==> src/rtl/lfsr_rr_arbiter.sv <==
// Round-robin burst arbiter sharing one 8-bit Fibonacci LFSR byte engine among NREQ requesters.
// The granted requester gets one byte per cycle until it drops req or hits BURST_MAX bytes.
// An idle cycle always separates consecutive grants.
module lfsr_rr_arbiter #(
  parameter int unsigned NREQ      = 4,
  parameter int unsigned BURST_MAX = 4,
  parameter logic [7:0]  SEED_RST  = 8'h01,
  localparam int unsigned OwnerW   = (NREQ > 1) ? $clog2(NREQ) : 1
) (
  input  logic              clk,
  input  logic              rst,
  input  logic              load,
  input  logic [7:0]        seed,
  input  logic [NREQ-1:0]   req,
  output logic [NREQ-1:0]   gnt,
  output logic [OwnerW-1:0] owner,
  output logic              rnd_valid,
  output logic [7:0]        rnd_data,
  output logic              busy
);

  localparam logic [7:0]        BurstMax = 8'(BURST_MAX);
  localparam logic [OwnerW-1:0] LastIdx  = OwnerW'(NREQ - 1);
  localparam logic [NREQ-1:0]   OneBit   = NREQ'(1);

  typedef enum logic [0:0] {StIdle, StGrant} state_e;

  state_e              state_q, state_d;
  logic [7:0]          s_q, s_d;
  logic [NREQ-1:0]     gnt_q, gnt_d;
  logic [OwnerW-1:0]   owner_q, owner_d;
  logic [OwnerW-1:0]   ptr_q, ptr_d;
  logic [7:0]          cnt_q, cnt_d;
  logic                rnd_valid_q, rnd_valid_d;
  logic [7:0]          rnd_data_q, rnd_data_d;

  logic                win_found;
  logic [OwnerW-1:0]   win_idx;
  logic [7:0]          s_next;

  // Engine step: shift left, feedback from taps 7,6,5,3
  always_comb begin
    s_next = {s_q[6:0], s_q[7] ^ s_q[6] ^ s_q[5] ^ s_q[3]};
  end

  // Round-robin winner search starting at ptr (inclusive)
  always_comb begin
    int unsigned idx;
    idx       = 0;
    win_found = 1'b0;
    win_idx   = '0;
    for (int unsigned i = 0; i < NREQ; i++) begin
      idx = (int'(ptr_q) + i) % NREQ;
      if (!win_found && req[idx]) begin
        win_found = 1'b1;
        win_idx   = OwnerW'(idx);
      end
    end
  end

  // State register and all datapath flops
  always_ff @(posedge clk or posedge rst) begin
    if (rst) begin
      state_q     <= StIdle;
      s_q         <= SEED_RST;
      gnt_q       <= '0;
      owner_q     <= '0;
      ptr_q       <= '0;
      cnt_q       <= '0;
      rnd_valid_q <= 1'b0;
      rnd_data_q  <= '0;
    end else begin
      state_q     <= state_d;
      s_q         <= s_d;
      gnt_q       <= gnt_d;
      owner_q     <= owner_d;
      ptr_q       <= ptr_d;
      cnt_q       <= cnt_d;
      rnd_valid_q <= rnd_valid_d;
      rnd_data_q  <= rnd_data_d;
    end
  end

  // Next-state: load beats arbitration; a byte is produced only when the engine steps
  always_comb begin
    state_d     = state_q;
    s_d         = s_q;
    gnt_d       = gnt_q;
    owner_d     = owner_q;
    ptr_d       = ptr_q;
    cnt_d       = cnt_q;
    rnd_valid_d = 1'b0;
    rnd_data_d  = rnd_data_q;
    if (load) begin
      // All-zero would lock the LFSR, so substitute the reset seed
      s_d     = (seed == 8'h00) ? SEED_RST : seed;
      gnt_d   = '0;
      state_d = StIdle;
    end else begin
      unique case (state_q)
        StIdle: begin
          if (win_found) begin
            gnt_d       = OneBit << win_idx;
            owner_d     = win_idx;
            rnd_valid_d = 1'b1;
            rnd_data_d  = s_q;
            s_d         = s_next;
            cnt_d       = 8'd1;
            state_d     = StGrant;
          end
        end
        StGrant: begin
          if (req[owner_q] && (cnt_q < BurstMax)) begin
            rnd_valid_d = 1'b1;
            rnd_data_d  = s_q;
            s_d         = s_next;
            cnt_d       = cnt_q + 8'd1;
          end else begin
            gnt_d   = '0;
            ptr_d   = (owner_q == LastIdx) ? '0 : owner_q + 1'b1;
            state_d = StIdle;
          end
        end
        default: state_d = StIdle;
      endcase
    end
  end

  // Outputs come straight from flops
  always_comb begin
    gnt       = gnt_q;
    owner     = owner_q;
    rnd_valid = rnd_valid_q;
    rnd_data  = rnd_data_q;
    busy      = (state_q == StGrant);
  end

endmodule

==> config.mk <==
export PLATFORM = ihp-sg13g2
export DESIGN_NAME = lfsr_rr_arbiter
export DESIGN_NICKNAME = d
export VERILOG_FILES = /design/src/rtl/lfsr_rr_arbiter.sv
export SDC_FILE = /design/constraint.sdc
export NUM_CORES = 1
export LEC_CHECK = 0
export BUFFER_PORTS_ARGS = -buffer_cell sg13g2_buf_2
export CORE_MARGIN = 20
export CORE_UTILIZATION = 40
export DETAILED_ROUTE_END_ITERATION = 8
export SETUP_SLACK_MARGIN = 0.15
export SLEW_MARGIN = 0
export SYNTH_ARGS = -nofsm -noshare
export SYNTH_HDL_FRONTEND = slang
export SYNTH_SLANG_ARGS = --single-unit
==> constraint.sdc <==
create_clock -name clk -period 1.58 [get_ports clk]
set_clock_uncertainty 0.15 [all_clocks]
set_input_delay 0.079 -clock clk [delete_from_list [all_inputs] [get_ports clk]]
set_output_delay 0.079 -clock clk [all_outputs]
set_load 0.005 [all_outputs]
==> results of run 1 <==
==> sequential cells by signal (all words and copies together), names as in the netlist <==
name,cells
cnt_q,8
rnd_data,8
s_q,8
gnt,4
owner,2
ptr_q,2
rnd_valid,1
==> worst reg2reg max path, delay by kind of cell, from the launching register on <==
kind,cells,stage delay [ns]
flip-flops,1,0.21
multiplexers,2,0.45
AND/OR/NAND/NOR,3,0.42
==> cell type report <==
| type | instances | share of cell area [%] |
|---|---|---|
| Clock buffer | 9 | 3.84 |
| Clock inverter | 7 | 1.12 |
| Inverter | 5 | 0.800 |
| Multi-Input combinational cell | 91 | 32.7 |
| Sequential cell | 33 | 47.5 |
| Timing Repair Buffer | 47 | 14.0 |
==> worst min path at each step <==
stage / startpoint / end / slack [ns] / depth (start not counted)
2_1_floorplan: load / owner[1] / 0.08 / 2
3_3_place_gp: cnt_q[7] / cnt_q[7] / 0.11 / 1
3_5_place_dp: cnt_q[6] / cnt_q[6] / 0.12 / 1
4_1_cts: req[1] / gnt[1] / 0.01 / 4
5_1_grt: req[1] / gnt[1] / 0.01 / 4
6_report: req[1] / gnt[1] / 0.03 / 4
==> synth_stat cells <==
cell type / number
mux2_2: 2
xor2_1: 1
buf_4: 1
a21o_1: 5
nor4_1: 3
nand2_1: 8
nor4_2: 2
mux4_1: 1
and2_1: 8
dfrbpq_1: 33
a221oi_1: 1
a21oi_1: 9
nor2b_1: 4
o21ai_1: 6
nand3_1: 2
and4_2: 1
inv_1: 5
buf_1: 2
or2_2: 1
nor2_1: 5
xnor2_1: 3
nand2_2: 1
nor3_1: 3
nand2b_1: 6
buf_8: 1
mux2_1: 19
==> cells by family after synthesis <==
family,synth area share [%]
buf+inv,2.84
mux,15.1
xor+xnor,2.07
simple gates,14.9
compound gates,7.62
flops,57.6
==> metal layers <==
metal	up-vias	GRT usage, %	wire length (µm)
Metal1	604	-	-
Metal2	499	11.1	2580
Metal3	11	7.15	2150
Metal4	2	0	38
Metal5	-	0	3
==> power breakdown <==
group          internal [µW]  total, µW  switching [µW]
combinational            383        616             233
clock                    222        419             197
sequential              1500       1650             149
total                   2110       2690             579
==> stage by stage <==
step / total power, µW / area [µm²]
after global placement: 2250 / 3090
after CTS: 2700 / 3370
final: 2690 / 3400
after global routing: 2830 / 3400
after detailed placement: 2260 / 3090
after floorplan: 2040 / 2810
==> what timing repair did <==
item	4_1_cts	5_1_grt
hold buffers	7	0
setup endpoints to repair	0	2
endpoints found under the hold margin	7	0
setup buffers	0	2
==> qor.yml, run 1 <==
outcome:
  outcome: "finished, final reports clean"
sta:
  drv_slew: 0
  finalCritPeriodShare_pct: 85.9
  fmax_mhz: 737
  worst_hold_slack_ns: 0.0268
  drv_fanout: 0
  hold_viol: 0
  tightest_slew_ns: 0.274
  max-slew-margin-rel_pct: 89.1
  rsz0062_at_grt: "no"
  finalSetupViolations: 0
  tns_ns: 0
  layout_setup_ws_ns: 0.223
  min_period_ns: 1.36
worst_setup_path:
  path_buf_inv: 0
  crit_path_max_fanout: 8
  cp_slowest_cell: "mux4_1"
  crit_family: "multiplexers"
  slowest_delay_ns: 0.24
  startpoint: "owner[1]"
  cp-end-kind: "register"
  r2r_cells: 5
  path_cells: "mux4_1, nand3_1, nand2_2, and2_1, mux2_1"
  ff2ff_setup_slack_ns: 0.22
  worstSetupEndpoint: "s_q[0]"
  cp.required_ns: 1.53
  start_kind: "register"
  crit_type: "reg -> reg"
  worst_r2r_endpoint: "s_q[0]"
  cp.depth: 5
  r2r-start: "owner[1]"
  crit_arrival_ns: 1.31
floorplanning:
  die_w_um: 124
  tapcell.inserted: 0
  die_area_um2: 15300
  boundaryPins: 31
  rows: 21
  die_h_um: 124
  core_area_um2: 6630
  start_util_pct: 42.4
power:
  p_leak_uw: 0.221
  powerDensity_nw_per_um2: 790
  vdd_ir_drop_max_uv: 3100
synthesis:
  synth-seq-cells: 33
  synth.top_cell.area_share_pct: 57.6
  synth_area_leaders: "dfrbpq_1, mux2_1, a21oi_1"
  syn_nets: 148
  syn_area_um2: 2810
  synth_largest_area_cell: "dfrbpq_1"
  yosysWarnings: 1
  avgSynthCellArea_um2: 21.1
  seq_area_frac_synth_pct: 57.6
  synthCells: 133
  yosysUniqueCellTypes: 26
cts:
  clock_latency_ns: 0.21
  root_buffer: "buf_4"
  cts-htree-levels: 3
  post_cts_resized: 0
  cts_sinks: 33
  cts_tree: "done"
  cts_buffers: 9
  clkSlewWorstSetupHoldPaths_ns: 0.04
  clk_path_buf_depth: 2
detailed_routing:
  ant_nets: 0
  routed-via-count: 1116
  wl_per_cell_um: 24.9
  first_pass_iters: 4
  drt-total-wl_um: 4780
  drc_errors: 0
  drt_iter0_drc: 37
  vias_per_cell: 5.81
global_route:
  grt_pass1_wl_um: 7470
  gr-total-overflow: 0
  grt_max_degree: 9
  grt_use_total_pct: 4.43
  antenna_found_initial: 0
  grt_pass1_vias: 1149
placed_design:
  port_buffers: 30
  dp_cells: 167
  pre_cts_slack_ns: 0.230
  dp_hpwl_um: 3590
  routabilityCongestion: 0.504
finish:
  drive_gt1_share_pct: 24.5
  syn2layout_area_growth_pct: 21.1
  utilization_pct: 51.3
  final_common_cell: "dfrbpq_1"
  layout.cells.non_filler: 192
  multi_input_comb_area_um2: 1110
  fin_nets: 202
  nFillCells: 380
  seq_area_um2: 1620
  layout.cells.most_common_list: "dfrbpq_1, buf_2, mux2_1, inv_1"
  antenna_cells: 0
hold_path:
  hold_path_class: "in -> reg"
job:
  cap_violations: 0
Note: power is estimated with default switching activity, not from simulation.
==> inputs of run 2 (changes only) <==
--- a/config.mk
+++ b/config.mk
@@ -6,7 +6,6 @@
 export NUM_CORES = 1
 export LEC_CHECK = 0
 export BUFFER_PORTS_ARGS = -buffer_cell sg13g2_buf_2
-export CORE_MARGIN = 20
 export CORE_UTILIZATION = 40
 export DETAILED_ROUTE_END_ITERATION = 8
 export SETUP_SLACK_MARGIN = 0.15
==> constraint.sdc (replaced) <==
create_clock -name clk -period 1.4 [get_ports clk]
set_clock_uncertainty 0.15 [all_clocks]
set_input_delay 0.07 -clock clk [delete_from_list [all_inputs] [get_ports clk]]
set_output_delay 0.07 -clock clk [all_outputs]
set_load 0.005 [all_outputs]
==> run 2 against run 1 <==
Effect of this change: cell count rose by 2.6%; register-to-register slack got worse by 0.097 ns; setup slack got worse by 0.097 ns; die area fell by 7.9%; maximum frequency rose by 6.5%; hold slack got worse by 0.011 ns; first-iteration DRC count rose by 95%; combinational power rose by 22%; global-route usage rose by 0.73 points; critical path type unchanged; critical endpoint is now s_q[5].
==> qor.yml, run 2 (synthesized netlist as in run 1, its figures left out) <==
power:
  internal-power_uw: 2420
  swShare_pct: 21.9
  p_sw_uw: 676
  p_seq_share_pct: 60.4
  p_leak_uw: 0.219
  powerDensity_nw_per_um2: 886
  vdd_ir_drop_max_uv: 2070
  share_comb_of_total_power_pct: 24.3
  p_clk_share_pct: 15.3
hold_path:
  hold_path_class: "in -> async"
floorplanning:
  die_w_um: 119
  start_util_pct: 42.4
  die_area_um2: 14100
  die_h_um: 119
  rows: 21
  boundaryPins: 31
  core_area_um2: 6630
  tapcell.inserted: 0
sta:
  finalCritPeriodShare_pct: 91.0
  max-slew-margin-rel_pct: 89.0
  tightest_slew_ns: 0.277
  drv_fanout: 0
  drv_slew: 0
  finalSetupViolations: 0
  fmax_mhz: 785
  hold_viol: 0
  worst_hold_slack_ns: 0.0160
  min_period_ns: 1.27
  rsz0062_at_grt: "yes"
  tns_ns: 0
global_route:
  grt_pass1_wl_um: 7820
  grt_pass1_vias: 1218
  grt_max_degree: 9
  use_metal3_pct: 8.11
  grt_use_total_pct: 5.16
  grt.busiest_layer: "Metal2"
  gr-total-overflow: 0
  grt_util_metal4_pct: 0
  antenna_found_initial: 0
  use_metal2_pct: 13.1
finish:
  fin_nets: 207
  syn2layout_area_growth_pct: 24.3
  antenna_cells: 0
  final_common_cell: "buf_2"
  layout.cells.most_common_list: "buf_2, dfrbpq_1, mux2_1, inv_1, buf_1"
  drive_gt1_share_pct: 29.9
placed_design:
  dp_hpwl_um: 3740
  port_buffers: 30
  routabilityCongestion: 0.490
worst_setup_path:
  crit_path_max_fanout: 8
  cp-end-kind: "register"
  cp.required_ns: 1.35
  crit_arrival_ns: 1.23
  ff2ff_setup_slack_ns: 0.13
  start_kind: "register"
  crit_type: "reg -> reg"
cts:
  cts_buffers: 9
  clk_path_buf_depth: 2
  root_buffer: "buf_4"
  clkSlewWorstSetupHoldPaths_ns: 0.04
  clock_latency_ns: 0.22
  cts_tree: "done"
  cts-htree-levels: 3
  cts_sinks: 33
detailed_routing:
  routed-via-count: 1150
  vias_per_cell: 5.84
  ant_nets: 0
  drc_errors: 0
  first_pass_iters: 4
  drt_iter0_drc: 72
  wl_per_cell_um: 25.0
  drt-total-wl_um: 4930
outcome:
  outcome: "finished, final reports clean"
job:
  cap_violations: 0
==> run 2: through the flow <==
step	cells	worst slack (ns)	util [%]	cell area [µm²]	total power [µW]
after global placement	167	0.111	46.8	3100	2550
after detailed placement	167	0.0541	46.8	3100	2570
final	197	0.126	52.7	3490	3090
after global routing	197	0.0831	52.7	3490	3260
after CTS	192	0.153	51.7	3430	3090
after floorplan	133	0.180	-	2810	2300
==> run 2: critical path, stage by stage (launching register included) <==
cell and delay, ns:
dfrbpq_2 0.21, mux4_1 0.22, nand3_1 0.13, nand2_2 0.08, and2_2 0.19, mux2_1 0.18
==> run 2: layer usage <==
metal | routed length, µm | vias up
Metal1 | - | 615
Metal2 | 2690 | 517
Metal3 | 2170 | 18
Metal4 | 66 | 0
Metal5 | 0 | -
==> run 2: cell type report <==
cell class              instances  area (µm²)
fillers                       358        3140
flip-flops and latches         33        1620
multi-input cells              91        1140
repair buffers                 52         530
clock buffers                   9         131
clock inverters                 7        38.1
inverters                       5        27.2
==> run 2: worst paths after layout <==
kind                           from       end  depth (start not counted)
setup reg to reg           owner[1]    s_q[5]                          5
hold / removal                  rst  cnt_q[0]                          2
max in group asynchronous       rst  cnt_q[7]                          4
setup / recovery           owner[1]    s_q[5]                          5
min in group clk            seed[0]    s_q[0]                          5
hold reg to reg            cnt_q[7]  cnt_q[7]                          1
==> run 2: what timing repair did <==
action	in CTS	in global routing
gates resized for setup	3	7
setup buffers	2	5
pin swaps	1	3
endpoints found under the hold margin	7	0
endpoints found under the setup margin	18	19
hold buffers	7	0
==> run 2: power groups by stage <==
stage               registers (µW)  clock network (µW)  logic (µW)
floorplan                     1830                   0         466
global placement              1870                   0         678
detailed placement            1880                   0         691
CTS                           1870                 487         733
global route                  1900                 529         825
finish                        1870                 474         752
==> inputs of run 3 (changes only) <==
--- a/config.mk
+++ b/config.mk
@@ -5,9 +5,12 @@
 export SDC_FILE = /design/constraint.sdc
 export NUM_CORES = 1
 export LEC_CHECK = 0
+export ABC_AREA = 1
 export BUFFER_PORTS_ARGS = -buffer_cell sg13g2_buf_2
+export CORE_ASPECT_RATIO = 2
 export CORE_UTILIZATION = 40
 export DETAILED_ROUTE_END_ITERATION = 8
+export RECOVER_POWER = 25
 export SETUP_SLACK_MARGIN = 0.15
 export SLEW_MARGIN = 0
 export SYNTH_ARGS = -nofsm -noshare
==> run 3 against run 2 <==
Effect of this change: sequential share of layout area is 8.2 points lower; routed wire length is 27% higher; via count is 41% higher; maximum frequency is 0.68% lower; global-route usage is 0.55 points higher; critical path type unchanged; largest cell class unchanged; highest routed layer unchanged.
==> qor.yml, run 3 <==
outcome:
  outcome: "finished, final reports clean"
worst_setup_path:
  crit_type: "reg -> reg"
  start_kind: "register"
  crit_arrival_ns: 1.24
  path_buf_inv: 3
  slowest_delay_ns: 0.28
  crit_family: "simple AND/OR/NAND/NOR gates"
  cp.required_ns: 1.36
  cp_slowest_cell: "dfrbpq_2"
  cp-end-kind: "register"
  path_cells: "inv_8, nand2_2, nand2_2, nor2_2, buf_2, nor2_2, nand2_1, nand3_1, nand2_2, inv_2, nand2_1, nand2_1"
  crit_path_max_fanout: 8
cts:
  cts-htree-levels: 3
  cts_sinks: 33
  clk_path_buf_depth: 2
  clock_latency_ns: 0.22
  cts_tree: "done"
  root_buffer: "buf_4"
  cts_buffers: 9
  clkSlewWorstSetupHoldPaths_ns: 0.04
sta:
  finalSetupViolations: 0
  drv_slew: 0
  tightest_slew_ns: 0.238
  finalCritPeriodShare_pct: 91.6
  hold_viol: 0
  rsz0062_at_grt: "yes"
  min_period_ns: 1.28
  worst_hold_slack_ns: 0.0286
  tns_ns: 0
  max-slew-margin-rel_pct: 90.5
  fmax_mhz: 780
  drv_fanout: 0
finish:
  fin_area_um2: 4230
  layout.cells.non_filler: 301
  syn2layout_area_growth_pct: 28.1
  layout.cells.most_common_list: "nand2_1, buf_1, inv_1, dfrbpq_1, nor2_2"
  fin_nets: 311
  drive_gt1_share_pct: 36.5
  seq_area_um2: 1620
  nFillCells: 488
  final_common_cell: "nand2_1"
  antenna_cells: 0
  multi_input_comb_area_um2: 1530
detailed_routing:
  wl_per_cell_um: 20.7
  first_pass_iters: 4
  drt_iter0_drc: 87
  routed-via-count: 1622
  ant_nets: 0
  drc_errors: 0
  vias_per_cell: 5.39
  drt-total-wl_um: 6240
synthesis:
  yosysUniqueCellTypes: 23
  syn_nets: 238
  synthCells: 223
  synth.top_cell.area_share_pct: 49.0
  synth_area_leaders: "dfrbpq_1, nand2_1, nor2_1"
  synth_largest_area_cell: "dfrbpq_1"
  synthFlopType: "dfrbpq_1"
  synth-seq-cells: 33
  seq_area_frac_synth_pct: 49.0
  yosysWarnings: 1
  syn_area_um2: 3300
  synthTopCellsByCount: "nand2_1, dfrbpq_1, nor2_1, inv_1, a21oi_1"
  avgSynthCellArea_um2: 14.8
  synth.most_common_cell: "nand2_1"
global_route:
  grt_max_degree: 9
  grt_use_total_pct: 5.72
  gr-total-overflow: 0
  grt_util_metal4_pct: 0.0297
  grt.busiest_layer: "Metal2"
  use_metal3_pct: 6.85
  grt_pass1_vias: 1575
  antenna_found_initial: 0
  grt_pass1_wl_um: 9950
  use_metal2_pct: 17.1
hold_path:
  hold_path_class: "in -> reg"
power:
  powerDensity_nw_per_um2: 971
  p_leak_uw: 0.256
  vdd_ir_drop_max_uv: 14300
floorplanning:
  die_h_um: 163
  die_area_um2: 16200
  start_util_pct: 41.4
  boundaryPins: 31
  tapcell.inserted: 0
  die_w_um: 99.2
  core_area_um2: 7960
  rows: 33
placed_design:
  routabilityCongestion: 0.518
  postPlaceCellArea_um2: 3580
  port_buffers: 30
  dp_hpwl_um: 4700
  dp_cells: 263
job:
  cap_violations: 0
run 3: cell types whose count changed after synthesis, sizes merged, moves of 14 or more:
cell	change
nor2	+34
a21oi	+14
mux2	-21
nand2	+50
inv	+24
run 3: worst register-to-register path: stages, from the launching register on:
cell and delay (ns):
dfrbpq_2 0.28, inv_8 0.05, nand2_2 0.04, nand2_2 0.07
nor2_2 0.10, buf_2 0.10, nor2_2 0.03, nand2_1 0.04
nand3_1 0.11, nand2_2 0.08, inv_2 0.04, nand2_1 0.04
nand2_1 0.05
run 3: worst paths after layout:
check	startpoint	endpoint	slack [ns]	cells past startpoint
worst min register to register	cnt_q[5]	cnt_q[5]	0.13	2
worst max-delay path	ptr_q[0]	gnt[1]	0.12	12
min in group asynchronous	rst	rnd_data[1]	0.30	3
max in group asynchronous	rst	cnt_q[7]	0.34	5
worst max register to register	ptr_q[0]	gnt[1]	0.12	12
worst min-delay path	load	s_q[5]	0.03	4
run 3: kinds of logic after synthesis:
kind of cell	share of synthesized area (%)
flops	49.0
simple gates	27.9
buf+inv	9.07
compound gates	11.8
xor+xnor	2.20
run 3: cell type report:
type	instances	area share, %
multi-input cells	154	36.2
clock inverters	7	0.901
repair buffers	69	17.3
inverters	29	4.16
flip-flops and latches	33	38.3
clock buffers	9	3.09
run 3: power by group:
group	total (µW)	internal (µW)	switching, µW
clock	486	250	236
combinational	1620	738	879
sequential	2000	1800	202
run 3: what timing repair did:
item                                   4_1_cts  5_1_grt
setup endpoints to repair                   28       29
setup buffers                                4        9
endpoints found under the hold margin        9        0
pin swaps                                    1       13
resized for setup                            8       52
hold buffers                                 9        0
run 3: routing by layer:
layer   vias up  wire length [µm]
Metal1      873                 -
Metal2      717              3940
Metal3       32              2080
Metal4        0               218
Metal5        -                 0
run 3: stage by stage:
step                      util (%)  setup slack [ns]  total power, µW
after floorplan                  -             0.228             2910
final                         53.1             0.117             4110
after global routing          53.1            0.0141             4390
after detailed placement      45.0            0.0141             3270
after CTS                     49.8             0.136             3860
after global placement        45.0            0.0545             3250
